[src/rtl/reg_access_pkg.sv]
// Shared types and constants for the register-bank access arbiter.
package reg_access_pkg;

    typedef enum logic [1:0] {
        StIdle   = 2'd0,
        StIssue  = 2'd1,
        StWaitRd = 2'd2,
        StResp   = 2'd3
    } state_e;

    localparam logic OWNER_I2C  = 1'b0;
    localparam logic OWNER_HOST = 1'b1;

    localparam logic [7:0] RO_BASE_DEFAULT = 8'hF0;

    // Wide enough to hold the largest legal read latency (4).
    localparam int unsigned CNT_W = 3;

endpackage

[src/rtl/rr_arb2.sv]
// Two-request round-robin picker. The pointer names the side favoured on a tie
// and is moved away from the side just served when upd_i is pulsed.
module rr_arb2
    import reg_access_pkg::*;
(
    input  logic clk,
    input  logic reset_n,
    input  logic req0_i,
    input  logic req1_i,
    input  logic upd_i,
    input  logic upd_side_i,
    output logic gnt_o,
    output logic sel_o
);

    logic ptr_q, ptr_d;

    always_comb begin
        ptr_d = ptr_q;
        if (upd_i) begin
            ptr_d = ~upd_side_i;
        end
        gnt_o = req0_i | req1_i;
        if (req0_i && req1_i) begin
            sel_o = ptr_q;
        end else begin
            sel_o = req1_i;
        end
    end

    always_ff @(posedge clk) begin
        if (!reset_n) begin
            ptr_q <= OWNER_I2C;
        end else begin
            ptr_q <= ptr_d;
        end
    end

endmodule

[src/rtl/reg_access_arbiter.sv]
// Arbitrates the I2C slave and the local host onto a single-port register bank,
// sequencing each access and rejecting writes to the read-only upper region.
module reg_access_arbiter
    import reg_access_pkg::*;
#(
    parameter int unsigned          ADDR_W     = 8,
    parameter int unsigned          DATA_W     = 8,
    parameter int unsigned          RD_LATENCY = 1,
    parameter logic [ADDR_W-1:0]    RO_BASE    = ADDR_W'(RO_BASE_DEFAULT)
) (
    input  logic              clk,
    input  logic              reset_n,

    input  logic              i2c_req,
    input  logic              i2c_we,
    input  logic [ADDR_W-1:0] i2c_addr,
    input  logic [DATA_W-1:0] i2c_wdata,
    output logic [DATA_W-1:0] i2c_rdata,
    output logic              i2c_ack,
    output logic              i2c_err,

    input  logic              host_req,
    input  logic              host_we,
    input  logic [ADDR_W-1:0] host_addr,
    input  logic [DATA_W-1:0] host_wdata,
    output logic [DATA_W-1:0] host_rdata,
    output logic              host_ack,
    output logic              host_err,

    output logic              bank_en,
    output logic              bank_we,
    output logic [ADDR_W-1:0] bank_addr,
    output logic [DATA_W-1:0] bank_wdata,
    input  logic [DATA_W-1:0] bank_rdata,

    output logic              owner
);

    state_e              state_q, state_d;
    logic                owner_q, owner_d;
    logic                we_q, we_d;
    logic [ADDR_W-1:0]   addr_q, addr_d;
    logic [DATA_W-1:0]   wdata_q, wdata_d;
    logic                err_q, err_d;
    logic [CNT_W-1:0]    cnt_q, cnt_d;
    logic [DATA_W-1:0]   i2c_rdata_q, i2c_rdata_d;
    logic [DATA_W-1:0]   host_rdata_q, host_rdata_d;

    logic arb_gnt, arb_sel, arb_upd;

    rr_arb2 u_rr_arb2 (
        .clk        (clk),
        .reset_n    (reset_n),
        .req0_i     (i2c_req),
        .req1_i     (host_req),
        .upd_i      (arb_upd),
        .upd_side_i (owner_q),
        .gnt_o      (arb_gnt),
        .sel_o      (arb_sel)
    );

    always_comb begin
        state_d      = state_q;
        owner_d      = owner_q;
        we_d         = we_q;
        addr_d       = addr_q;
        wdata_d      = wdata_q;
        err_d        = err_q;
        cnt_d        = cnt_q;
        i2c_rdata_d  = i2c_rdata_q;
        host_rdata_d = host_rdata_q;
        bank_en      = 1'b0;
        bank_we      = 1'b0;
        i2c_ack      = 1'b0;
        i2c_err      = 1'b0;
        host_ack     = 1'b0;
        host_err     = 1'b0;
        arb_upd      = 1'b0;

        unique case (state_q)
            StIdle: begin
                if (arb_gnt) begin
                    owner_d = arb_sel;
                    if (arb_sel == OWNER_HOST) begin
                        we_d    = host_we;
                        addr_d  = host_addr;
                        wdata_d = host_wdata;
                    end else begin
                        we_d    = i2c_we;
                        addr_d  = i2c_addr;
                        wdata_d = i2c_wdata;
                    end
                    state_d = StIssue;
                end
            end
            StIssue: begin
                if (we_q && (addr_q >= RO_BASE)) begin
                    err_d   = 1'b1;
                    state_d = StResp;
                end else if (we_q) begin
                    bank_en = 1'b1;
                    bank_we = 1'b1;
                    state_d = StResp;
                end else begin
                    bank_en = 1'b1;
                    cnt_d   = CNT_W'(RD_LATENCY);
                    state_d = StWaitRd;
                end
            end
            StWaitRd: begin
                // A count of 1 marks the cycle in which bank_rdata is valid.
                if (cnt_q == CNT_W'(1)) begin
                    if (owner_q == OWNER_HOST) begin
                        host_rdata_d = bank_rdata;
                    end else begin
                        i2c_rdata_d = bank_rdata;
                    end
                    state_d = StResp;
                end else begin
                    cnt_d = cnt_q - CNT_W'(1);
                end
            end
            StResp: begin
                if (owner_q == OWNER_HOST) begin
                    host_ack = 1'b1;
                    host_err = err_q;
                end else begin
                    i2c_ack = 1'b1;
                    i2c_err = err_q;
                end
                arb_upd = 1'b1;
                err_d   = 1'b0;
                state_d = StIdle;
            end
            default: state_d = StIdle;
        endcase
    end

    always_ff @(posedge clk) begin
        if (!reset_n) begin
            state_q      <= StIdle;
            owner_q      <= OWNER_I2C;
            we_q         <= 1'b0;
            addr_q       <= '0;
            wdata_q      <= '0;
            err_q        <= 1'b0;
            cnt_q        <= '0;
            i2c_rdata_q  <= '0;
            host_rdata_q <= '0;
        end else begin
            state_q      <= state_d;
            owner_q      <= owner_d;
            we_q         <= we_d;
            addr_q       <= addr_d;
            wdata_q      <= wdata_d;
            err_q        <= err_d;
            cnt_q        <= cnt_d;
            i2c_rdata_q  <= i2c_rdata_d;
            host_rdata_q <= host_rdata_d;
        end
    end

    assign bank_addr  = addr_q;
    assign bank_wdata = wdata_q;
    assign i2c_rdata  = i2c_rdata_q;
    assign host_rdata = host_rdata_q;
    assign owner      = owner_q;

endmodule

[config.mk]
export PLATFORM = asap7
export DESIGN_NAME = reg_access_arbiter
export DESIGN_NICKNAME = d
export VERILOG_FILES = /design/src/rtl/reg_access_pkg.sv /design/src/rtl/rr_arb2.sv /design/src/rtl/reg_access_arbiter.sv
export SDC_FILE = /design/constraint.sdc
export NUM_CORES = 1
export LEC_CHECK = 0
export BUFFER_PORTS_ARGS = -buffer_cell BUFx2_ASAP7_75t_R
export CAP_MARGIN = 40
export CORE_MARGIN = 2
export CORE_UTILIZATION = 40
export CORNER = TC
export DETAILED_ROUTE_END_ITERATION = 6
export GPL_TIMING_DRIVEN = 0
export PLACE_DENSITY = 0.75
export SYNTH_ARGS = -nofsm -noshare
export SYNTH_HDL_FRONTEND = slang
export SYNTH_SLANG_ARGS = --single-unit
[constraint.sdc]
# times in ps, capacitances in fF
create_clock -name clk -period 240 [get_ports clk]
set_input_delay 24 -clock clk [delete_from_list [all_inputs] [get_ports clk]]
set_output_delay 24 -clock clk [all_outputs]
set_load 5 [all_outputs]
==> results of run 1 <==
[cells in the mapped netlist (all sizes together)]
cell | count | share of area [%]
AND2 | 5 | 1.7
DFFHQN | 41 | 41
NAND2 | 22 | 6.6
AND3 | 4 | 1.2
OR2 | 1 | 0.30
OR4 | 1 | 0.35
NOR2 | 4 | 1.2
OR3 | 13 | 3.9
OA21 | 21 | 7.3
OR5 | 1 | 0.40
AO21 | 25 | 7.5
BUF | 16 | 4.5
AOI211 | 1 | 0.60
AND5 | 2 | 0.80
OA211 | 37 | 15
NOR3 | 1 | 0.55
INV | 44 | 6.7
AND4 | 2 | 0.70
AOI21 | 1 | 0.40
[worst min path at each step]
stage	end	slack, ps	cells after the start
after floorplan	i2c_rdata[0]	43	1
after global placement	i2c_rdata[5]	61	2
after detailed placement	i2c_rdata[5]	61	2
after CTS	i2c_rdata[5]	10	3
after global routing	i2c_rdata[5]	7	3
final	i2c_rdata[0]	11	3
[sequential cells by signal, indices dropped and copies added, names as in the netlist]
register / count
owner: 1
err_q: 1
we_q: 1
u_rr_arb2.ptr_q: 1
state_q: 2
i2c_rdata: 8
bank_addr: 8
bank_wdata: 8
cnt_q: 3
host_rdata: 8
[worst reg2reg max path, stage by stage (launching register included)]
cell and delay, ps:
DFFHQNx1 61, BUFx6f 23, INVx4 8, OR3x1 28, BUFx3 29, BUFx4f 35, NAND2x1 16, OA211x2 27
[per-layer routing]
metal / wire, um / global-route usage (%)
M4: 131 / 4.98
M6: 0 / 0
M2: 290 / 11.8
M3: 313 / 10.0
M7: 0 / 0
M5: 23 / 1.56
[power groups by stage]
stage	registers [mW]	clock network, mW	logic [mW]
CTS	0.252	0.143	0.214
floorplan	0.262	0	0.148
finish	0.252	0.142	0.213
detailed placement	0.264	0	0.196
global placement	0.264	0	0.195
global route	0.254	0.149	0.224
[cell families after synthesis]
| group | Yosys count | share of synthesized area (%) |
|---|---|---|
| buf+inv | 60 | 11.2 |
| compound gates | 85 | 30.5 |
| simple gates | 56 | 17.6 |
| flops | 41 | 40.8 |
[layout make-up]
cell class / instances / area [um2] / area share, %
tap: 62 / 1.81 / 4.54
clock inverter: 1 / 0.0729 / 0.183
buffer: 16 / 1.37 / 3.44
sequential: 41 / 12.0 / 30.0
timing repair buffer: 100 / 7.55 / 19.0
multi-input combinational: 141 / 14.2 / 35.6
clock buffer: 7 / 0.919 / 2.31
inverter: 44 / 1.98 / 4.98
[placed cells by master, fill, tap and decap left out, types with 3 or more instances in the layout]
cell type  instances
BUFx2             99
INVx1             42
DFFHQNx1          41
OA211x2           37
AO21x1            25
NAND2x1           22
OA21x2            21
BUFx3             19
OR3x1             13
AND3x1             4
NOR2x1             4
AND2x2             3
[per-stage QoR]
stage / TNS (ps) / utilization (%)
detailed placement: -243 / 52.5
floorplan: 0 / -
finish: -16.7 / 56.1
CTS: -14.8 / 56.1
global route: -197 / 56.1
global placement: -241 / 52.5
[repair_timing]
item | 4_1_cts | 5_1_grt
endpoints found under the setup margin | 30 | 26
setup buffers | 8 | 0
pin swaps | 1 | 1
hold buffers | 8 | 0
hold endpoints to repair | 8 | 0
gates resized for setup | 12 | 1
==> run summary, run 1 <==
Final layout
* **Layout Cell Area excl Fill** 39.8 um2
* **Post-layout nets** 395
* **signed area change from the synthesized netlist to the final layout** 35.7%
* **antenna cell count** 0
* **final instance count without filler cells** 412
* **fraction of final layout cells sized beyond drive strength 1** 54.3%
* **fillcell total** 403

Power
* **share of total power in combinational logic** 35.1%
* **net switching power figure** 0.199 mW
* **reported leakage power** 37.1 nW
* **peak supply drop** 0.00451 V
* **relative contribution of the clock network to total power** 23.4%
* **power share of the sequential group** 41.5%
* **Int Power** 0.409 mW
* **pwr dens** 15,300 nW/um2
* **switching share of total power** 32.7%
* **Final Total Pwr** 0.608 mW

Yosys
* **post-synthesis instance area** 29.3 um2
* **average size of a mapped cell** 0.121 um2
* **flop and latch count out of synthesis** 41
* **gate count after technology mapping** 242
* **Synth Warn #** 1
* **post-synthesis net count** 288
* **Netlist cell types** 24
* **share of synthesized area occupied by flip-flops and latches** 40.8%

Global routing
* **total grt overflow** 0
* **wire length of the first global-routing pass** 1.20 mm
* **via count of the first global-routing pass** 2,431
* **global router's overall resource usage** 5.75%
* **largest net degree at the start of global routing** 14

Status
* **violations in the final reports** negative setup slack
* **run status** complete, but fails checks

Worst setup path
* **crit path cell chain** BUFx3, OR3x1, NOR2x1, BUFx3
* **number of cells on the critical path** 4
* **critical path's slowest cell** DFFHQNx1
* **most frequent CP cell** BUFx3
* **Crit path max-delay family** flip-flops
* **signal arrival time at the worst endpoint** 222 ps
* **r2r worst-path depth** 7
* **capturing instance or port of the critical path** host_err
* **launching element type of the critical path** flip-flop
* **type of destination of the critical path** output port
* **number of buffers and inverters on the critical path** 2
* **worst r2r src** state_q[0]
* **worst setup path category** reg2out
* **worst stage delay on the critical path** 65 ps
* **worst endpoint required time** 216 ps
* **setup slack of the most critical reg-to-reg path** -0.7 ps
* **reg2reg end** bank_addr[1]
* **critical-path maximum fanout** 3
* **worst setup path startpoint** state_q[1]

Timing
* **Max Slew Vio Count** 0
* **RSZ-0062 raised after global routing** true
* **final period utilization** 102%
* **final worst setup slack** -5.76 ps
* **Peak Freq** 4070 MHz
* **worst setup skew after layout** 5.80 ps
* **post-route minimum period** 246 ps
* **tightest slew margin relative to the limit** 79.0%
* **Finish-stage setup viols** 9
* **Post-Route Hold Slack** 11.3 ps
* **Tightest Pin Transition** 67.1 ps
* **Hold Vio Cnt, Final** 0

Floorplanning
* **die extent in x** 12.6 um
* **Initial Utilization** 41.3%
* **IO Count** 85
* **number of rows in the core area** 31
* **area of the placeable core** 71.0 um2
* **Die Footprint** 158 um2
* **vertical die dimension** 12.6 um

Job
* **Max Cap Violations** 0

Worst hold path
* **startpoint of the most critical hold path** bank_rdata[0]
* **worst min-delay path class** in2reg

CTS
* **clock transition at the register clock pins on the worst setup and hold paths after CTS** 42 ps
* **clock latency of the later-clocked register in the worst-skew pair** 55 ps
* **total clock sinks** 41
* **Longest Clk Path Bufs** 2
* **cell at the root of the clock tree** BUFx2
* **Inserted Clock Buffers** 5
* **level count of the clock H-tree** 2
* **clock tree from TritonCTS** done

Placed design
* **weighted congestion at the end of routability-driven global placement** 0.550
* **placement-stage cell area** 37.3 um2
* **Port Buffers** 84
* **number of cells after detailed placement** 388
* **detailed placement HPWL** 607 um
* **Post-Place Worst Slack** -17.6 ps

Routing
* **routed length per instance** 1.84 um
* **first-iteration detailed-routing DRC count** 66
* **Via density** 6.13
* **drt first pass iters** 3
* **Routed Wire Length** 758 um
* **antenna-violating nets left** 0
* **DRC violation count after routing** 0
* **total number of vias** 2,525

Note: power is estimated with default switching activity, not from simulation.
==> run 2: changes to the inputs <==
CORE_MARGIN = unset   (was 2)
==> run 2 against run 1 <==
  * The run still ends with negative setup slack unresolved
  * Wire length down 9.5%
  * Total power rose by 0.97%
  * Sequential share of layout area fell by 0.40 points
  * Combinational power grew 3%
  * Clock skew rose by 0.40 ps
  * Die area is 29% lower
  * Flip-flop and latch count is the same
  * Worst setup slack better by 2.8 ps
  * Design area increased by 1.5%
  * Via count grew 1.2%
==> run summary, run 2 (same netlist as run 1, synthesis figures left out) <==
Global routing
* **largest net degree at the start of global routing** 15, was 14
* **wire length of the first global-routing pass** 1.10 mm, was 1.20 mm
* **total grt overflow** 0, unchanged
* **global router's overall resource usage** 7.60%, was 5.75%
* **via count of the first global-routing pass** 2,450, was 2,431

Power
* **power share of the sequential group** 41.3%, was 41.5%
* **peak supply drop** 0.00467 V, was 0.00451 V
* **Final Total Pwr** 0.614 mW, was 0.608 mW
* **switching share of total power** 33.2%, was 32.7%
* **Int Power** 0.410 mW, was 0.409 mW
* **pwr dens** 15,200 nW/um2, was 15,300 nW/um2
* **share of total power in combinational logic** 35.8%, was 35.1%
* **net switching power figure** 0.204 mW, was 0.199 mW
* **relative contribution of the clock network to total power** 22.8%, was 23.4%
* **reported leakage power** 38.3 nW, was 37.1 nW

CTS
* **Inserted Clock Buffers** 5, unchanged
* **clock tree from TritonCTS** done, unchanged
* **total clock sinks** 41, unchanged
* **cell at the root of the clock tree** BUFx2, unchanged
* **Longest Clk Path Bufs** 2, unchanged
* **clock latency of the later-clocked register in the worst-skew pair** 57 ps, was 55 ps
* **clock transition at the register clock pins on the worst setup and hold paths after CTS** 43 ps, was 42 ps
* **level count of the clock H-tree** 2, unchanged

Timing
* **post-route minimum period** 243 ps, was 246 ps
* **RSZ-0062 raised after global routing** true, unchanged
* **Tightest Pin Transition** 55.0 ps, was 67.1 ps
* **Hold Vio Cnt, Final** 0, unchanged
* **final period utilization** 101%, was 102%
* **accumulated negative setup slack** -8.29 ps, was -16.7 ps
* **tightest slew margin relative to the limit** 82.8%, was 79.0%
* **final worst setup slack** -2.94 ps, was -5.76 ps
* **Max Slew Vio Count** 0, unchanged
* **worst setup skew after layout** 6.21 ps, was 5.80 ps
* **Finish-stage setup viols** 4, was 9
* **Peak Freq** 4120 MHz, was 4070 MHz

Final layout
* **signed area change from the synthesized netlist to the final layout** 37.7%, was 35.7%
* **Post-layout nets** 397, was 395
* **final core utilization** 56.6%, was 56.1%
* **commonest non-fill, non-tap cells in the layout** 98 x BUFx2, 41 x INVx1, 40 x DFFHQNx1, was 99 x BUFx2, 42 x INVx1, 41 x DFFHQNx1
* **final instance count without filler cells** 414, was 412
* **antenna cell count** 0, unchanged
* **fraction of final layout cells sized beyond drive strength 1** 55.7%, was 54.3%
* **most common cell after layout, fill and taps aside** BUFx2, unchanged

Worst setup path
* **capturing instance or port of the critical path** host_err, unchanged
* **launching element type of the critical path** flip-flop, unchanged
* **worst endpoint required time** 216 ps, about the same
* **r2r worst-path depth** 5, was 7
* **setup slack of the most critical reg-to-reg path** 6 ps, was -0.7 ps
* **worst setup path startpoint** state_q[1], unchanged
* **worst r2r src** cnt_q[1], was state_q[0]
* **reg2reg end** host_rdata[4], was bank_addr[1]
* **worst setup path category** reg2out, unchanged
* **critical-path maximum fanout** 6, was 3
* **type of destination of the critical path** output port, unchanged
* **signal arrival time at the worst endpoint** 219 ps, was 222 ps

Floorplanning
* **Initial Utilization** 41.1%, was 41.3%
* **number of rows in the core area** 31, unchanged
* **Die Footprint** 112 um2, was 158 um2
* **IO Count** 85, unchanged
* **area of the placeable core** 71.4 um2, was 71.0 um2
* **vertical die dimension** 10.6 um, was 12.6 um
* **die extent in x** 10.6 um, was 12.6 um

Routing
* **total number of vias** 2,555, was 2,525
* **antenna-violating nets left** 0, unchanged
* **routed length per instance** 1.66 um, was 1.84 um
* **drt first pass iters** 3, unchanged
* **Routed Wire Length** 686 um, was 758 um
* **M2 wire length** 249 um, was 290 um
* **M4 Routed Length** 106 um, was 131 um
* **first-iteration detailed-routing DRC count** 74, was 66
* **Via density** 6.17, was 6.13
* **amount of wire on M3 after detailed routing** 304 um, was 313 um
* **DRC violation count after routing** 0, unchanged

Worst hold path
* **worst min-delay path class** in2reg, unchanged

Placed design
* **detailed placement HPWL** 528 um, was 607 um
* **weighted congestion at the end of routability-driven global placement** 0.544, was 0.550
* **Port Buffers** 84, unchanged
* **Post-Place Worst Slack** -15.3 ps, was -17.6 ps
* **number of cells after detailed placement** 388, unchanged

Status
* **violations in the final reports** negative setup slack, unchanged
* **run status** complete, but fails checks, unchanged

Job
* **Max Cap Violations** 0, unchanged

run 2: power groups by stage:
stage          Clock (mW)  Sequential [mW]  Combinational [mW]
5_1_grt             0.146            0.255               0.229
3_3_place_gp            0            0.264               0.193
6_report            0.140            0.254               0.220
4_1_cts             0.140            0.254               0.216
3_5_place_dp            0            0.264               0.195
2_1_floorplan           0            0.262               0.148
run 2: metal layers:
| metal | global-route usage [%] | vias to the layer above | share of wire, % |
|---|---|---|---|
| M1 | - | 1039 | - |
| M2 | 14.8 | 1304 | 36 |
| M3 | 14.3 | 179 | 44 |
| M4 | 5.51 | 33 | 15 |
| M5 | 2.74 | 0 | 3.8 |
| M6 | 0 | 0 | 0 |
| M7 | 0 | - | 0 |
run 2: timing repair:
action | in CTS | in global routing
setup buffers | 8 | 1
gates resized for setup | 18 | 10
hold buffers | 8 | 0
endpoints found under the setup margin | 27 | 26
cloned | 1 | 0
pin swaps | 3 | 0
hold endpoints to repair | 8 | 0
run 2: area by class of cell:
type | instances | area, um2
fill | 361 | 31.0
inverter | 44 | 2.00
clock buffer | 6 | 0.802
buffer | 16 | 1.56
sequential | 41 | 12.0
timing repair buffer | 102 | 7.81
clock inverter | 2 | 0.175
tap | 62 | 1.81
multi-input combinational | 141 | 14.3
run 2: worst min path at each step:
stage,start,to,slack (ps),depth (start not counted)
2_1_floorplan,bank_rdata[0],i2c_rdata[0],43,1
3_5_place_dp,bank_rdata[5],i2c_rdata[5],61,2
6_report,host_wdata[0],bank_wdata[0],11,3
3_3_place_gp,bank_rdata[5],i2c_rdata[5],61,2
4_1_cts,bank_rdata[1],i2c_rdata[1],10,3
5_1_grt,host_wdata[0],bank_wdata[0],8,3
run 2: through the flow:
step | hold slack [ps] | area, um2
after floorplan | 43.4 | 29.3
after global placement | 60.8 | 37.3
after detailed placement | 61.4 | 37.3
after CTS | 10.1 | 40.0
after global routing | 7.61 | 40.4
final | 10.6 | 40.4
run 2: worst max-delay path: stages, from the launching register on:
cell and delay (ps):
DFFHQNx2 81, OR3x1 43, NOR2x1 13, BUFx3 25
==> run 3: changes to the inputs <==
ABC_AREA = 1   (was unset)
PLACE_DENSITY = 0.73   (was 0.75)
==> run 3 against run 2 <==
  * The flow still finishes with violations (negative setup slack)
  * Critical endpoint is now i2c_err
  * Highest routed layer unchanged
  * Maximum frequency down 0.74%
  * Design area up 26%
  * Largest power group unchanged
  * Sequential power down 7%
  * Hold slack worse by 9.0 ps
  * Synthesized cell count up 23%
==> run summary, run 3 <==
Status
* **run status** complete, but fails checks, unchanged
* **violations in the final reports** negative setup slack, unchanged

Routing
* **drt first pass iters** 4, was 3
* **routed length per instance** 1.50 um, was 1.66 um
* **Routed Wire Length** 768 um, was 686 um
* **DRC violation count after routing** 0, unchanged
* **Via density** 5.53, was 6.17
* **amount of wire on M3 after detailed routing** 356 um, was 304 um
* **antenna-violating nets left** 0, unchanged
* **first-iteration detailed-routing DRC count** 48, was 74
* **M4 Routed Length** 80 um, was 106 um
* **M2 wire length** 305 um, was 249 um
* **total number of vias** 2,827, was 2,555

Placed design
* **weighted congestion at the end of routability-driven global placement** 0.541, was 0.544
* **number of cells after detailed placement** 450, was 388
* **Port Buffers** 82, was 84
* **Post-Place Worst Slack** 2.09 ps, was -15.3 ps
* **detailed placement HPWL** 570 um, was 528 um

Worst setup path
* **Crit path max-delay family** flip-flops, unchanged
* **type of destination of the critical path** output port, unchanged
* **setup slack of the most critical reg-to-reg path** -2 ps, was 6 ps
* **signal arrival time at the worst endpoint** 221 ps, was 219 ps
* **worst setup path category** reg2out, unchanged
* **most frequent CP cell** BUFx3
* **launching element type of the critical path** flip-flop, unchanged
* **critical path's slowest cell** DFFHQNx1, was DFFHQNx2
* **worst stage delay on the critical path** 67 ps, was 81 ps
* **worst endpoint required time** 216 ps, about the same
* **crit path cell chain** BUFx3, NOR2x2, AND3x1, BUFx3, was OR3x1, NOR2x1, BUFx3
* **critical-path maximum fanout** 4, was 6
* **number of buffers and inverters on the critical path** 2, was 1

Timing
* **Tightest Pin Transition** 64.9 ps, was 55.0 ps
* **final worst setup slack** -4.76 ps, was -2.94 ps
* **Max Slew Vio Count** 0, unchanged
* **Hold Vio Cnt, Final** 0, unchanged
* **post-route minimum period** 245 ps, was 243 ps
* **Peak Freq** 4090 MHz, was 4120 MHz
* **tightest slew margin relative to the limit** 79.7%, was 82.8%
* **Finish-stage setup viols** 4, unchanged
* **final period utilization** 102%, was 101%
* **worst setup skew after layout** 5.01 ps, was 6.21 ps
* **RSZ-0062 raised after global routing** true, unchanged

Global routing
* **global router's overall resource usage** 7.03%, was 7.60%
* **largest net degree at the start of global routing** 14, was 15
* **via count of the first global-routing pass** 2,775, was 2,450
* **wire length of the first global-routing pass** 1.25 mm, was 1.10 mm
* **total grt overflow** 0, unchanged

Yosys
* **flop and latch count out of synthesis** 41, unchanged
* **Netlist cell types** 26, was 24
* **top cells by instance count after synthesis** 58 x INVx1, 41 x DFFHQNx1, 38 x AOI21x1, was 42 x INVx1, 41 x DFFHQNx1, 37 x OA211x2
* **share of synthesized area occupied by flip-flops and latches** 32.3%, was 40.8%
* **top-area cell type share of the netlist area** 32.3%, was 40.8%
* **largest area contributor in the synthesized netlist** DFFHQNx1, unchanged
* **post-synthesis net count** 344, was 288
* **average size of a mapped cell** 0.124 um2, was 0.121 um2
* **fraction of synthesis flops using an asynchronous set or reset pin** 0%, unchanged
* **post-synthesis instance area** 37.1 um2, was 29.3 um2
* **cell with the most instances after synthesis** INVx1, unchanged
* **top cells by area in the synthesized netlist** DFFHQNx1 32%, AOI21x1 12%, OAI21x1 11%, was DFFHQNx1 41%, OA211x2 15%, AO21x1 7.5%
* **Primary FF master, synth** DFFHQNx1, unchanged
* **Synth Warn #** 1, unchanged
* **gate count after technology mapping** 298, was 242

Power
* **peak supply drop** 0.00344 V, was 0.00467 V
* **reported leakage power** 47.9 nW, was 38.3 nW
* **pwr dens** 12,500 nW/um2, was 15,200 nW/um2

Final layout
* **most common cell after layout, fill and taps aside** BUFx2, unchanged
* **final instance count without filler cells** 511, was 414
* **antenna cell count** 0, unchanged
* **signed area change from the synthesized netlist to the final layout** 37.3%, was 37.7%
* **Post-layout nets** 486, was 397
* **commonest non-fill, non-tap cells in the layout** 126 x BUFx2, 57 x INVx1, 40 x DFFHQNx1, was 98 x BUFx2, 41 x INVx1, 40 x DFFHQNx1
* **fraction of final layout cells sized beyond drive strength 1** 48.8%, was 55.7%
* **final core utilization** 56.3%, was 56.6%

Floorplanning
* **Die Footprint** 135 um2, was 112 um2
* **Initial Utilization** 41.0%, was 41.1%
* **die extent in x** 11.6 um, was 10.6 um
* **area of the placeable core** 90.3 um2, was 71.4 um2
* **number of rows in the core area** 35, was 31
* **IO Count** 85, unchanged
* **vertical die dimension** 11.6 um, was 10.6 um

CTS
* **Inserted Clock Buffers** 5, unchanged
* **Longest Clk Path Bufs** 2, unchanged
* **clock transition at the register clock pins on the worst setup and hold paths after CTS** 43 ps, about the same
* **clock tree from TritonCTS** done, unchanged
* **total clock sinks** 41, unchanged
* **clock latency of the later-clocked register in the worst-skew pair** 55 ps, was 57 ps
* **level count of the clock H-tree** 2, unchanged
* **cell at the root of the clock tree** BUFx2, unchanged

Worst hold path
* **worst min-delay path class** in2reg, unchanged

Job
* **Max Cap Violations** 0, unchanged

==> run 3: cell types whose count changed in the layout (fill, tap and decap cells not counted), sizes merged, moves of 15 or more <==
cell | previous run | this run
AND3 | 4 | 19
AO21 | 25 | 4
INV | 46 | 61
OA21 | 21 | 5
AOI21 | 1 | 38
OA211 | 37 | 1
BUF | 124 | 160
OAI21 | 0 | 34
NOR2 | 4 | 25
==> run 3: kinds of logic (layout without fill, tap and decap cells) <==
| family | Yosys count | count (layout) | synth area share (%) |
|---|---|---|---|
| flops | 41 | 41 | 32.3 |
| buf+inv | 78 | 221 | 13.4 |
| simple gates | 95 | 95 | 28.1 |
| compound gates | 84 | 84 | 26.2 |
==> run 3: what timing repair did <==
item,4_1_cts,5_1_grt
resized for setup,11,6
pin swaps,8,5
setup buffers,8,7
endpoints found under the setup margin,8,25
endpoints found under the hold margin,28,8
gates cloned,0,1
hold buffers,26,11
==> run 3: cell type report <==
type	instances	area (um2)
Sequential cell	41	12.0
Tap cell	70	2.04
Clock buffer	8	1.21
Inverter	61	2.80
Buffer	17	2.19
Timing Repair Buffer	135	10.3
Fill cell	484	39.4
Multi-Input combinational cell	179	20.4
==> run 3: worst paths after layout <==
check                from            to  cells past startpoint
max            state_q[1]       i2c_err                      4
min          host_addr[5]  bank_addr[5]                      4
max reg2reg    state_q[1]      cnt_q[2]                      8
min reg2reg         err_q         err_q                      1
==> run 3: stage by stage <==
stage | power [mW] | setup TNS [ps] | area (um2) | hold WS (ps)
global placement | 0.449 | 0 | 45.1 | 54.5
floorplan | 0.409 | 0 | 37.1 | 32.6
global route | 0.655 | -71.1 | 50.9 | 0.184
finish | 0.636 | -11.2 | 50.9 | 1.63
detailed placement | 0.450 | 0 | 45.1 | 54.7
CTS | 0.630 | -29.2 | 49.2 | 0.0556
==> run 3: worst min-delay path, cell delays in order <==
cell     delay [ps]
BUFx2            15
AND3x1           17
OAI21x1          13
AOI21x1           8
==> run 3: report_power, final <==
part / total (mW) / internal (mW) / switching [mW]
combinational: 0.229 / 0.0954 / 0.134
clock: 0.169 / 0.0972 / 0.0719
sequential: 0.237 / 0.226 / 0.0112
==> run 3: layer usage <==
| layer | global-route usage, % | vias up | share of wire, % |
|---|---|---|---|
| M6 | 0 | 0 | 0 |
| M1 | - | 1207 | - |
| M2 | 15.3 | 1451 | 40 |
| M7 | 0 | - | 0 |
| M3 | 13.6 | 136 | 46 |
| M4 | 3.81 | 33 | 10 |
| M5 | 1.65 | 0 | 3.4 |
